$ cat src/rtl/rff_reset_sequencer.sv
// Staged reset release for N_DOM negedge/async-reset register banks.
// Domains leave reset one at a time in index order, each gated by its ready ack.
module rff_reset_sequencer #(
   parameter int N_DOM       = 4,
   parameter int HOLD_CYC    = 8,
   parameter int GAP_CYC     = 4,
   parameter int ACK_TIMEOUT = 16,
   parameter int CW          = 8
) (
   input  logic                      clk,
   input  logic                      reset,
   input  logic                      req,
   input  logic [N_DOM-1:0]          dom_ack,
   output logic [N_DOM-1:0]          dom_rst,
   output logic [$clog2(N_DOM)-1:0]  cur_dom,
   output logic                      busy,
   output logic                      done,
   output logic [N_DOM-1:0]          timeout_err
);

   localparam int DW = $clog2(N_DOM);
   localparam logic [CW-1:0] HOLD_LAST = CW'(HOLD_CYC - 1);
   localparam logic [CW-1:0] ACK_LAST  = CW'(ACK_TIMEOUT - 1);
   // GAP runs one count past GAP_CYC-1; the cur_dom increment takes its own edge.
   localparam logic [CW-1:0] GAP_END   = CW'(GAP_CYC);
   localparam logic [DW-1:0] DOM_LAST  = DW'(N_DOM - 1);

   typedef enum logic [2:0] {
      S_HOLD,
      S_RELEASE,
      S_WAIT_ACK,
      S_GAP,
      S_DONE
   } state_t;

   state_t            r_state;
   logic [CW-1:0]     r_cnt;
   logic [N_DOM-1:0]  r_dom_rst;
   logic [DW-1:0]     r_cur_dom;
   logic              r_busy;
   logic              r_done;
   logic [N_DOM-1:0]  r_timeout_err;

   logic [N_DOM-1:0]  w_cur_onehot;
   logic              w_ack_cur;
   logic              w_last_dom;

   genvar gi;
   generate
      for (gi = 0; gi < N_DOM; gi++) begin : g_sel
         assign w_cur_onehot[gi] = (r_cur_dom == DW'(gi));
      end
   endgenerate

   // Only the domain currently being released may advance the sequence.
   assign w_ack_cur  = |(dom_ack & w_cur_onehot);
   assign w_last_dom = (r_cur_dom == DOM_LAST);

   always_ff @(posedge clk) begin
      if (reset) begin
         r_state       <= S_HOLD;
         r_cnt         <= '0;
         r_dom_rst     <= '1;
         r_cur_dom     <= '0;
         r_busy        <= 1'b1;
         r_done        <= 1'b0;
         r_timeout_err <= '0;
      end else begin
         case (r_state)
            S_HOLD: begin
               if (r_cnt == HOLD_LAST) begin
                  r_state <= S_RELEASE;
                  r_cnt   <= '0;
               end else begin
                  r_cnt <= r_cnt + CW'(1);
               end
            end

            S_RELEASE: begin
               r_dom_rst <= r_dom_rst & ~w_cur_onehot;
               r_state   <= S_WAIT_ACK;
               r_cnt     <= '0;
            end

            S_WAIT_ACK: begin
               if (w_ack_cur || (r_cnt == ACK_LAST)) begin
                  // A timed-out domain stays released; it is only flagged.
                  if (!w_ack_cur) begin
                     r_timeout_err <= r_timeout_err | w_cur_onehot;
                  end
                  if (w_last_dom) begin
                     r_state   <= S_DONE;
                     r_busy    <= 1'b0;
                     r_done    <= 1'b1;
                     r_dom_rst <= '0;
                  end else begin
                     r_state <= S_GAP;
                  end
                  r_cnt <= '0;
               end else begin
                  r_cnt <= r_cnt + CW'(1);
               end
            end

            S_GAP: begin
               if (r_cnt == GAP_END) begin
                  r_cur_dom <= r_cur_dom + DW'(1);
                  r_state   <= S_RELEASE;
                  r_cnt     <= '0;
               end else begin
                  r_cnt <= r_cnt + CW'(1);
               end
            end

            S_DONE: begin
               if (req) begin
                  r_state       <= S_HOLD;
                  r_cnt         <= '0;
                  r_dom_rst     <= '1;
                  r_cur_dom     <= '0;
                  r_busy        <= 1'b1;
                  r_done        <= 1'b0;
                  r_timeout_err <= '0;
               end
            end

            default: begin
               r_state <= S_HOLD;
               r_cnt   <= '0;
            end
         endcase
      end
   end

   assign dom_rst     = r_dom_rst;
   assign cur_dom     = r_cur_dom;
   assign busy        = r_busy;
   assign done        = r_done;
   assign timeout_err = r_timeout_err;

endmodule

$ cat config.mk
export PLATFORM = ihp-sg13g2
export DESIGN_NAME = rff_reset_sequencer
export DESIGN_NICKNAME = d
export VERILOG_FILES = /design/src/rtl/rff_reset_sequencer.sv
export SDC_FILE = /design/constraint.sdc
export NUM_CORES = 1
export LEC_CHECK = 0
export BUFFER_PORTS_ARGS = -buffer_cell sg13g2_buf_2
export CAP_MARGIN = 10
export CORE_UTILIZATION = 58
export DETAILED_ROUTE_END_ITERATION = 10
export PLACE_DENSITY = 0.9
export RECOVER_POWER = 50
export SYNTH_ARGS = -nofsm -noshare
export SYNTH_HDL_FRONTEND = slang
export SYNTH_SLANG_ARGS = --single-unit
$ cat constraint.sdc
create_clock -name clk -period 1.3 [get_ports clk]
set_input_delay 0.195 -clock clk [delete_from_list [all_inputs] [get_ports clk]]
set_output_delay 0.195 -clock clk [all_outputs]
set_load 0.05 [all_outputs]
After elaboration in Yosys (flattened, before gate mapping). Cells that the tools add are included.

Input port bits: 7. Flip-flop bits (word level): 23. Word-level logic and storage cells: 71. Output and inout bits: 12.

Add/subtract/negate cells: 2. Reduce and logical (&&, ||, !) cells: 12. Bitwise operators: 4. Mux-type cells: 30. Equality and inequality tests: 16.

Operators by type and width (number): $mux 8 (4); $pmux 8 s4 (1); $mux 4 (6); $eq 8x3->1 const B (2); $reduce_and 4->1 (4); $mux 3 (5); $pmux 3 s5 (1); $ne 2x2->1 const B (6); $pmux 4 s3 (1); $add 8x1->8 const B (1); $and 4x4->4 (2); $eq 8x4->1 const B (1); $pmux 4 s2 (1); $eq 3x2->1 const B (2); $mux 1 (6); $eq 2x2->1 const B (2); $mux 2 (2); $not 4->4 (1); $or 4x4->4 (1); $pmux 1 s2 (2); $pmux 2 s2 (1); $reduce_bool 2->1 (2); $reduce_or 4->1 (1); $eq 3x1->1 const B (1); 8 further kinds (8).

Longest topological paths before layout. Gate-level depths: netlist (run 1).

Depth in word-level cells: 6. Depth in mapped cells: 6. Gate-level depth less buffers: 4.

Least setup slack after synthesis (run 1). Ideal clock, no wire load.

Kind: reg2reg. Start: reg r_cur_dom[1] (netlist: cur_dom[1]). End: reg r_state[1]. Slack: 91 ps. Buffers on the path: 1. Library setup time: 139 ps. Cell stages (with the launch flop): 6. Arrival time: 1070 ps. Data required time: 1161 ps. Period minus slack after synthesis: 1209 ps. Cell sequence: dfrbpq_1 -> buf_16 -> mux4_1 -> nor3_2 -> a22oi_1 -> a221oi_1.

Longest elaborated chain between the ends: 6. Elaborated cells between the ends (all ways): 12. Those cells by class: eq/ne (4); mux (3); bitwise (1); reduce/logical (4).

Ends and longest elaborated chain: start: declaration (RTL line 39) `logic [DW-1:0] r_cur_dom;`; start signal: assignment (RTL line 107) `r_cur_dom <= r_cur_dom + DW'(1);`; $eq 2x1->1, or another cell as far along (RTL line 51) `assign w_cur_onehot[gi] = (r_cur_dom == DW'(gi));`; $and 4x4->4 (RTL line 56) `assign w_ack_cur = |(dom_ack & w_cur_onehot);`; $reduce_or 4->1 (RTL line 56); $logic_or 1x1->1 (RTL line 86) `if (w_ack_cur || (r_cnt == ACK_LAST)) begin`; $ne 2x2->1 (no line); $reduce_and 4->1 (no line); end signal: assignment (RTL line 61) `r_state <= S_HOLD;`; end signal: assignment (RTL line 92) `r_state <= S_DONE;`; end signal: assignment (RTL line 97) `r_state <= S_GAP;`; end: declaration (RTL line 36) `state_t r_state;`.

Several ways; a longest one is shown, not always the timed one. The select of a mux whose other input is x is not followed. A chain may end at the register's enable or synchronous reset.

Final worst setup path (run 1).
Start: reg r_cur_dom[1] (netlist: cur_dom[1]). End: reg r_dom_rst[3] (netlist: dom_rst[3]).

Longest elaborated chain between the ends: 6. Elaborated cells between the ends (all ways): 13. Those cells by class: eq/ne (5); mux (1); bitwise (3); reduce/logical (4).

Ends and longest elaborated chain: $eq 2x1->1, or another cell as far along (RTL line 51); $and 4x4->4 (RTL line 56); $reduce_or 4->1 (RTL line 56); $logic_or 1x1->1 (RTL line 86); $ne 2x2->1 (no line); $reduce_and 4->1 (no line); end signal: assignment (RTL line 80) `r_dom_rst <= r_dom_rst & ~w_cur_onehot;`; end: declaration (RTL line 38) `logic [N_DOM-1:0] r_dom_rst;`.

Several ways; a longest one is shown, not always the timed one.

==> results of run 1 <==
==> flip-flops by register name, summed over array words and instances, names as in the netlist <==
name,cells
done,1
r_cnt,8
r_state,3
busy,1
cur_dom,2
dom_rst,4
timeout_err,4
==> stage by stage <==
| step | instances | hold slack (ps) | total power [uW] | setup WS (ps) |
|---|---|---|---|---|
| final | 211 | 183 | 1250 | 107 |
| after global routing | 211 | 175 | 1290 | 11.1 |
| after CTS | 211 | 188 | 1250 | 127 |
| after detailed placement | 205 | 287 | 1050 | 153 |
| after global placement | 205 | 284 | 1040 | 163 |
| after floorplan | 183 | 307 | 1030 | 91.4 |
==> where the power goes <==
group	total (uW)	internal (uW)	switching [uW]
clock	223	79.4	143
sequential	950	940	9.86
combinational	80.2	32.2	48.0
total	1250	1050	201
==> cell type report <==
cell class              instances  share of cell area
multi-input cells             124               0.456
flip-flops and latches         23               0.384
repair buffers                 28              0.0730
tie cells                      23              0.0569
clock buffers                   5              0.0155
inverters                       7              0.0130
clock inverters                 1             0.00186
==> metal layers <==
layer   vias up  wire length, um  track usage
Metal5        -                0            0
Metal4        0              414      0.00187
Metal3       84             1850       0.0911
Metal2      604             2570        0.200
Metal1      686                -            -
==> kinds of logic (layout without fill, tap and decap cells) <==
kind of cell / Yosys count / in the layout
xor+xnor: 3 / 3
mux: 2 / 2
buf+inv: 13 / 41
compound gates: 46 / 46
other cells: 1 / 23
simple gates: 73 / 73
flops: 23 / 23
==> path summary, 6_finish.rpt <==
kind | end | slack [ps] | cells after the start
worst max-delay path | dom_rst[3] | 110 | 5
worst min-delay path | cur_dom[1] | 180 | 2
worst max register to register | dom_rst[3] | 110 | 5
worst min register to register | timeout_err[0] | 300 | 2
==> cells in the final DEF, fill, tap and decap left out, drive strengths merged, types with 2 or more instances in the layout <==
master and instances:
o21ai 18, or3 5, xor2 2, nand3b 5
a221oi 11, nor4 2, or2 6, nand2 8
nand2b 8, buf 33, nor2b 6, inv 8
a21oi 13, and2 4, and4 2, a21o 2
a22oi 2, or4 2, nor3 4, tiehi 23
nor2 8, dfrbpq 23, nand3 12
==> critical path: cells and delay by family, from the launching register on <==
kind,cells,cell delay (ps)
DFF,1,220
AOI/OAI and AO/OA,1,140
and+or+nand+nor,3,540
buffers and inverters,1,170
==> reports/summary.json, run 1 <==
{
  "yosys": {
    "synth-seq-cells": 23,
    "synth.cells.most_frequent": "23 x sg13g2_dfrbpq_1, 18 x sg13g2_o21ai_1, 13 x sg13g2_a21oi_1, 12 x sg13g2_nand3_1, 11 x sg13g2_a221oi_1",
    "yosys.cell_types.count": 35,
    "post_synth_xor_area_fraction": 0.0167,
    "synth.most_common_cell": "sg13g2_dfrbpq_1",
    "synth_area_um2": 2600,
    "synth_top_cell_area_share": 0.433,
    "avgSynthCellArea_um2": 16.2,
    "synth-compound-area-share": 0.188,
    "synth_sequential_area_ratio": 0.433,
    "synthMuxAreaShare": 0.0223,
    "main_combinational_cell_family_by_area_after_synthesis": "simple AND/OR/NAND/NOR gates",
    "ys_dominant_reg_cell": "sg13g2_dfrbpq_1",
    "synth.area.top_cells": "sg13g2_dfrbpq_1 43%, sg13g2_o21ai_1 6.3%, sg13g2_a221oi_1 6.1%",
    "synth_top_cell_by_area": "sg13g2_dfrbpq_1",
    "ys.warnings.count": 1,
    "synthesis.instances": 161,
    "yosys.area_share.simple": 0.287
  },
  "floorplanning": {
    "die_h_um": 102,
    "die_width_um": 102,
    "floorplan.initialDensity": 0.611,
    "core-area_um2": 4260,
    "floorplan.die_area_um2": 10400,
    "design.portCount": 19,
    "n_tap_cell": 0,
    "placement_rows": 17
  },
  "critical_path": {
    "critPathMaxFanout": 8,
    "critical_path.cell_chain": "buf_1 -> nand2_1 -> nor3_2 -> a221oi_1 -> nand3b_1",
    "end_kind": "register",
    "r2r_start": "cur_dom[1]",
    "worstPathArrival_ps": 1260,
    "path_class": "reg -> reg",
    "critical-path-max-stage-delay_ps": 220,
    "timing.critical_path.from_type": "register",
    "slowest_cp_cell": "sg13g2_dfrbpq_1",
    "critPathRequiredTime_ps": 1370,
    "worst_setup_path_startpoint": "cur_dom[1]"
  },
  "drt": {
    "post_detailed_routing_wire_length_mm": 4.83,
    "remaining_antenna_violation_count_after_routing": 0,
    "drc": 0,
    "via_count": 1374,
    "detail_route.vias_per_cell": 6.51,
    "drtIter0Drc": 116,
    "number_of_detailed_routing_iterations_run_before_antenna_repair": 4,
    "route.detailed.wl_per_inst_um": 22.9
  },
  "clock_tree": {
    "clock_tree_from_tritoncts": "built",
    "cts.hold.buffers_added": 0,
    "clkLatencyLatePin_ps": 190,
    "ctsRootBufferMaster": "sg13g2_buf_2",
    "cts_num_sinks": 23,
    "cts_max_level": 2,
    "cts_setup_buffers": 0,
    "clk_pin_slew_worst_paths_ps": 60,
    "cts-buffers-inserted": 5,
    "clock_buffer_depth": 2,
    "post_cts_resized": 0
  },
  "sta": {
    "final_hold_viol_count": 0,
    "max_freq_mhz": 838,
    "maxSlewViolCount": 0,
    "final.setup_skew_ps": 6.96,
    "final_min_period_over_clock_period": 0.918,
    "timing.setup.tns_ps": 0,
    "max-slew-margin-rel": 0.874,
    "timing_worst_slew_pin_value_ps": 316,
    "final_period_minus_worst_setup_slack_ps": 1190,
    "setup_violating_endpoint_count_in_the_final_report": 0,
    "drv_fanout": 0,
    "grt_setup_unrepaired": "false"
  },
  "power_and_ir_drop": {
    "power_density_nw_per_um2": 427,
    "power.leakage_uw": 0.0918,
    "ir_drop_mv": 2.34
  },
  "place": {
    "placed_cell_area_um2": 2900,
    "dpl.hpwl_mm": 3.89,
    "placement.io_buffers": 18,
    "finalWeightedCongestion": 0.494
  },
  "finish": {
    "fin_nets": 219,
    "area_growth_pct": 12.8,
    "seqCellArea_um2": 1130,
    "antenna_cells_inserted": 0,
    "fillers": 224,
    "postLayoutCoreUtil": 0.689,
    "multi_input_comb_area_um2": 1340,
    "fin_area_um2": 2930,
    "drive_above_1_share": 0.0948
  },
  "flow_run": {
    "drv_cap": 0
  },
  "grt": {
    "grtUsageTotal": 0.0693,
    "antenna_violations_before_repair": 0,
    "pin_count_of_the_biggest_net_entering_global_routing": 9,
    "grt_pass1_wl_mm": 8.22,
    "globalRoute.totalOverflow": 0,
    "grt_pass1_vias": 1316
  },
  "outcome": {
    "result_of_the_run": "complete, no violations"
  },
  "min_path": {
    "timing.hold.worst.class": "in -> reg",
    "timing.hold.worst.start": "reset"
  }
}
Note: power is estimated with default switching activity, not from simulation.
==> run 2: changes to the inputs <==
CORE_UTILIZATION = 59   (was 58)
CTS_BUF_LIST = sg13g2_buf_8   (was unset)
PLACE_DENSITY = 0.91   (was 0.9)
==> reports/summary.json, run 2 (same netlist as run 1, synthesis figures left out) <==
{
  "outcome": {
    "result_of_the_run": "complete, no violations"
  },
  "critical_path": {
    "regToRegSetupSlack_ps": 110,
    "timing.critical_path.from_type": "register",
    "end_kind": "register",
    "path_class": "reg -> reg",
    "worstPathArrival_ps": 1210,
    "critPathRequiredTime_ps": 1320,
    "critPathMaxFanout": 8
  },
  "clock_tree": {
    "cts_setup_buffers": 0,
    "cts.hold.buffers_added": 0,
    "cts_num_sinks": 23,
    "post_cts_resized": 0,
    "clk_pin_slew_worst_paths_ps": 30,
    "ctsRootBufferMaster": "sg13g2_buf_8",
    "cts-buffers-inserted": 5,
    "cts_max_level": 2,
    "clock_tree_from_tritoncts": "built",
    "clock_buffer_depth": 2,
    "clkLatencyLatePin_ps": 140
  },
  "sta": {
    "finalWorstSetupSlack_ps": 110,
    "max-slew-margin-rel": 0.881,
    "timing.setup.tns_ps": 0,
    "final.setup_skew_ps": 2.72,
    "final_hold_viol_count": 0,
    "maxSlewViolCount": 0,
    "final_min_period_over_clock_period": 0.916,
    "max_freq_mhz": 840,
    "final_period_minus_worst_setup_slack_ps": 1190,
    "timing_worst_slew_pin_value_ps": 299,
    "grt_setup_unrepaired": "false",
    "setup_violating_endpoint_count_in_the_final_report": 0,
    "drv_fanout": 0
  },
  "finish": {
    "fin_nets": 219,
    "largest_reg_flops": 8,
    "drive_above_1_share": 0.0948,
    "layout.cells.most_common_list": "23 x sg13g2_dfrbpq_1, 23 x sg13g2_tiehi, 22 x sg13g2_buf_1",
    "antenna_cells_inserted": 0,
    "post_layout_nonfiller_instances": 211,
    "area_growth_pct": 15.6,
    "registers.top_by_ff_count": "r_cnt",
    "fillers": 207
  },
  "power_and_ir_drop": {
    "ir_drop_mv": 10.5,
    "finalPower_uw": 1510,
    "power_density_nw_per_um2": 501,
    "power.leakage_uw": 0.0900
  },
  "grt": {
    "antenna_violations_before_repair": 0,
    "grt_pass1_vias": 1311,
    "pin_count_of_the_biggest_net_entering_global_routing": 9,
    "grt_pass1_wl_mm": 8.40,
    "globalRoute.totalOverflow": 0,
    "grtUsageTotal": 0.0737
  },
  "place": {
    "dp_cells": 205,
    "dpl.hpwl_mm": 4.03,
    "finalWeightedCongestion": 0.481,
    "placement.io_buffers": 18,
    "dpl_worst_slack_ps": 129
  },
  "drt": {
    "remaining_antenna_violation_count_after_routing": 0,
    "number_of_detailed_routing_iterations_run_before_antenna_repair": 4,
    "route.detailed.wl_per_inst_um": 24.2,
    "via_count": 1344,
    "drtIter0Drc": 138,
    "detail_route.vias_per_cell": 6.37,
    "post_detailed_routing_wire_length_mm": 5.10,
    "drc": 0
  },
  "floorplanning": {
    "placement_rows": 17,
    "core-area_um2": 4230,
    "floorplan.initialDensity": 0.616,
    "die_h_um": 101,
    "n_tap_cell": 0,
    "design.portCount": 19,
    "floorplan.die_area_um2": 10300,
    "die_width_um": 101
  },
  "flow_run": {
    "drv_cap": 0
  },
  "min_path": {
    "timing.hold.worst.class": "in -> reg"
  }
}
-- run 2: cell types whose count changed in the layout (fill, tap and decap cells not counted) --
cell,previous run,this run
sg13g2_buf_8,0,5
sg13g2_buf_2,11,6
-- run 2: where the power goes --
group	switching, uW	internal, uW	total [uW]
Sequential	10.6	950	960
Combinational	50.5	32.2	82.8
Clock	178	286	464
Total	239	1270	1510
-- run 2: layout make-up --
class | count | area (um2) | area share
multi-input cells | 124 | 1340 | 0.445
flip-flops and latches | 23 | 1130 | 0.375
repair buffers | 28 | 214 | 0.0712
tie cells | 23 | 167 | 0.0555
clock buffers | 5 | 118 | 0.0392
inverters | 7 | 38.1 | 0.0127
clock inverters | 1 | 5.44 | 0.00181
-- run 2: path summary, 6_finish.rpt --
check / startpoint / end / depth (start not counted)
max reg2reg: cur_dom[1] / dom_rst[2] / 5
min reg2reg: timeout_err[0] / timeout_err[0] / 2
min: reset / r_cnt[0] / 2
max: cur_dom[1] / dom_rst[2] / 5
-- run 2: metrics by stage --
stage / area (um2) / util / hold WS, ps
final: 3010 / 0.711 / 233
after global routing: 3010 / 0.711 / 238
after CTS: 3030 / 0.717 / 224
after detailed placement: 2900 / 0.687 / 281
after global placement: 2900 / 0.687 / 287
after floorplan: 2760 / - / 307
-- run 2: critical path, cell delays in order, from the launching register on --
cell	delay, ps
sg13g2_dfrbpq_1	220
sg13g2_buf_1	170
sg13g2_nand2_1	220
sg13g2_nor3_2	190
sg13g2_a221oi_1	130
sg13g2_nand3b_1	120
-- run 2: metal layers --
metal / part of all wire / global-route usage / wire, um
Metal3: 0.38 / 0.0960 / 1930
Metal4: 0.085 / 0.00564 / 435
Metal5: 0 / 0 / 0
Metal2: 0.54 / 0.210 / 2740
==> run 3: changes to the inputs <==
PLACE_DENSITY = 0.87   (was 0.91)
==> reports/summary.json, run 3 (same netlist as run 1, synthesis figures left out) <==
{
  "clock_tree": {
    "clock_tree_from_tritoncts": "built",
    "clock_buffer_depth": 2,
    "cts.hold.buffers_added": 0,
    "clkLatencyLatePin_ps": 140,
    "cts-buffers-inserted": 5,
    "cts_num_sinks": 23,
    "ctsRootBufferMaster": "sg13g2_buf_8",
    "clk_pin_slew_worst_paths_ps": 30,
    "cts_max_level": 2
  },
  "critical_path": {
    "worst-path-buf-inv": 1,
    "r2r-end": "dom_rst[2]",
    "critical_path.cell_chain": "buf_1 -> mux2_2 -> a21o_1 -> a221oi_1 -> nand3b_1",
    "r2r_start": "cur_dom[1]",
    "path_class": "reg -> reg",
    "end_kind": "register",
    "critPathRequiredTime_ps": 1320,
    "slowest_cp_cell": "sg13g2_mux2_2",
    "regToRegSetupSlack_ps": 120,
    "crit_family": "compound AO/OA/AOI/OAI gates",
    "reg2reg_depth": 5,
    "critical-path-max-stage-delay_ps": 220,
    "critPathMaxFanout": 8,
    "worstPathArrival_ps": 1200,
    "timing.critical_path.from_type": "register"
  },
  "finish": {
    "seqCellArea_um2": 1130,
    "post_layout_nonfiller_instances": 211,
    "drive_above_1_share": 0.0995,
    "fin_nets": 219,
    "fillers": 204,
    "area_growth_pct": 15.7,
    "layout.cells.most_common_list": "23 x sg13g2_dfrbpq_1, 23 x sg13g2_tiehi, 22 x sg13g2_buf_1",
    "antenna_cells_inserted": 0,
    "multi_input_comb_area_um2": 1340,
    "largest_reg_flops": 8,
    "registers.top_by_ff_count": "r_cnt"
  },
  "sta": {
    "timing_worst_slew_pin_value_ps": 294,
    "grt_setup_unrepaired": "false",
    "final_hold_viol_count": 0,
    "final_min_period_over_clock_period": 0.910,
    "final.setup_skew_ps": 1.37,
    "finalWorstSetupSlack_ps": 118,
    "final_period_minus_worst_setup_slack_ps": 1180,
    "timing.setup.tns_ps": 0,
    "setup_violating_endpoint_count_in_the_final_report": 0,
    "max_freq_mhz": 846,
    "maxSlewViolCount": 0,
    "drv_fanout": 0,
    "max-slew-margin-rel": 0.883
  },
  "place": {
    "dpl_worst_slack_ps": 150,
    "dpl.hpwl_mm": 3.80,
    "placement.io_buffers": 18,
    "finalWeightedCongestion": 0.488,
    "dp_cells": 205
  },
  "min_path": {
    "hold_path_end": "timeout_err[2]",
    "timing.hold.worst.class": "reg -> reg",
    "timing.hold.worst.start": "timeout_err[2]",
    "min_delay_path_depth": 2
  },
  "flow_run": {
    "drv_cap": 0
  },
  "grt": {
    "grt_pass1_wl_mm": 7.72,
    "grt_pass1_vias": 1264,
    "grtUsageTotal": 0.0678,
    "antenna_violations_before_repair": 0,
    "globalRoute.totalOverflow": 0,
    "pin_count_of_the_biggest_net_entering_global_routing": 9
  },
  "floorplanning": {
    "placement_rows": 17,
    "core-area_um2": 4230,
    "die_h_um": 101,
    "n_tap_cell": 0,
    "floorplan.die_area_um2": 10300,
    "floorplan.initialDensity": 0.616,
    "die_width_um": 101,
    "design.portCount": 19
  },
  "drt": {
    "number_of_detailed_routing_iterations_run_before_antenna_repair": 4,
    "route.detailed.wl_per_inst_um": 22.9,
    "drc": 0,
    "drtIter0Drc": 138,
    "detail_route.vias_per_cell": 6.36,
    "post_detailed_routing_wire_length_mm": 4.83,
    "remaining_antenna_violation_count_after_routing": 0,
    "via_count": 1343
  },
  "power_and_ir_drop": {
    "ir_drop_mv": 3.97,
    "clockPowerShare": 0.301,
    "power.leakage_uw": 0.0897,
    "power_switching_uw": 226,
    "p_comb_frac": 0.055,
    "seq_power_share": 0.644,
    "cellInternalPower_uw": 1270,
    "sw_frac_of_total": 0.152,
    "power_density_nw_per_um2": 496
  },
  "outcome": {
    "result_of_the_run": "complete, no violations"
  }
}
[run 3: how the worst max path moves through the flow]
stage | from | to | slack [ps] | cells past startpoint
2_1_floorplan | cur_dom[1] | r_state[1] | 90 | 5
3_3_place_gp | cur_dom[1] | dom_rst[3] | 130 | 5
3_5_place_dp | cur_dom[1] | busy | 150 | 5
4_1_cts | cur_dom[1] | dom_rst[2] | 120 | 5
5_1_grt | r_state[1] | r_cnt[6] | 40 | 5
6_report | cur_dom[1] | dom_rst[2] | 120 | 5
[run 3: routing by layer]
metal,GRT usage,routed length (um),vias to the layer above
Metal2,0.188,2510,602
Metal4,0.00188,274,2
Metal1,-,-,688
Metal3,0.0943,2030,51
Metal5,0,8,-
[run 3: area by class of cell]
| class | instances | area share |
|---|---|---|
| repair buffers | 28 | 0.0711 |
| clock buffers | 5 | 0.0392 |
| inverters | 7 | 0.0127 |
| tie cells | 23 | 0.0555 |
| flip-flops and latches | 23 | 0.374 |
| multi-input cells | 124 | 0.445 |
| clock inverters | 1 | 0.00181 |
[run 3: what timing repair did]
item | 4_1_cts | 5_1_grt
gates resized for setup | 0 | 1
setup buffers | 0 | 0
endpoints found under the setup margin | 0 | 1
[run 3: worst register-to-register path: cells and delay by family (launching register included)]
kind | cells | stage delay, ps
muxes | 1 | 220
DFF | 1 | 210
buffers and inverters | 1 | 180
AOI/OAI and AO/OA | 2 | 340
and+or+nand+nor | 1 | 120
[run 3: power by group through the flow]
stage	sequential [uW]	clock, uW	combinational (uW)
after detailed placement	969	0	79.1
after global placement	967	0	78.3
after floorplan	971	0	63.1
after global routing	962	495	89.7
after CTS	961	463	79.9
final	962	450	82.0
[run 3: per-stage QoR]
stage	utilization	hold slack [ps]	instance area [um2]	power [uW]
4_1_cts	0.717	292	3030	1500
2_1_floorplan	-	307	2760	1030
5_1_grt	0.712	297	3010	1550
3_3_place_gp	0.688	284	2910	1050
6_report	0.712	287	3010	1490
3_5_place_dp	0.688	284	2910	1050
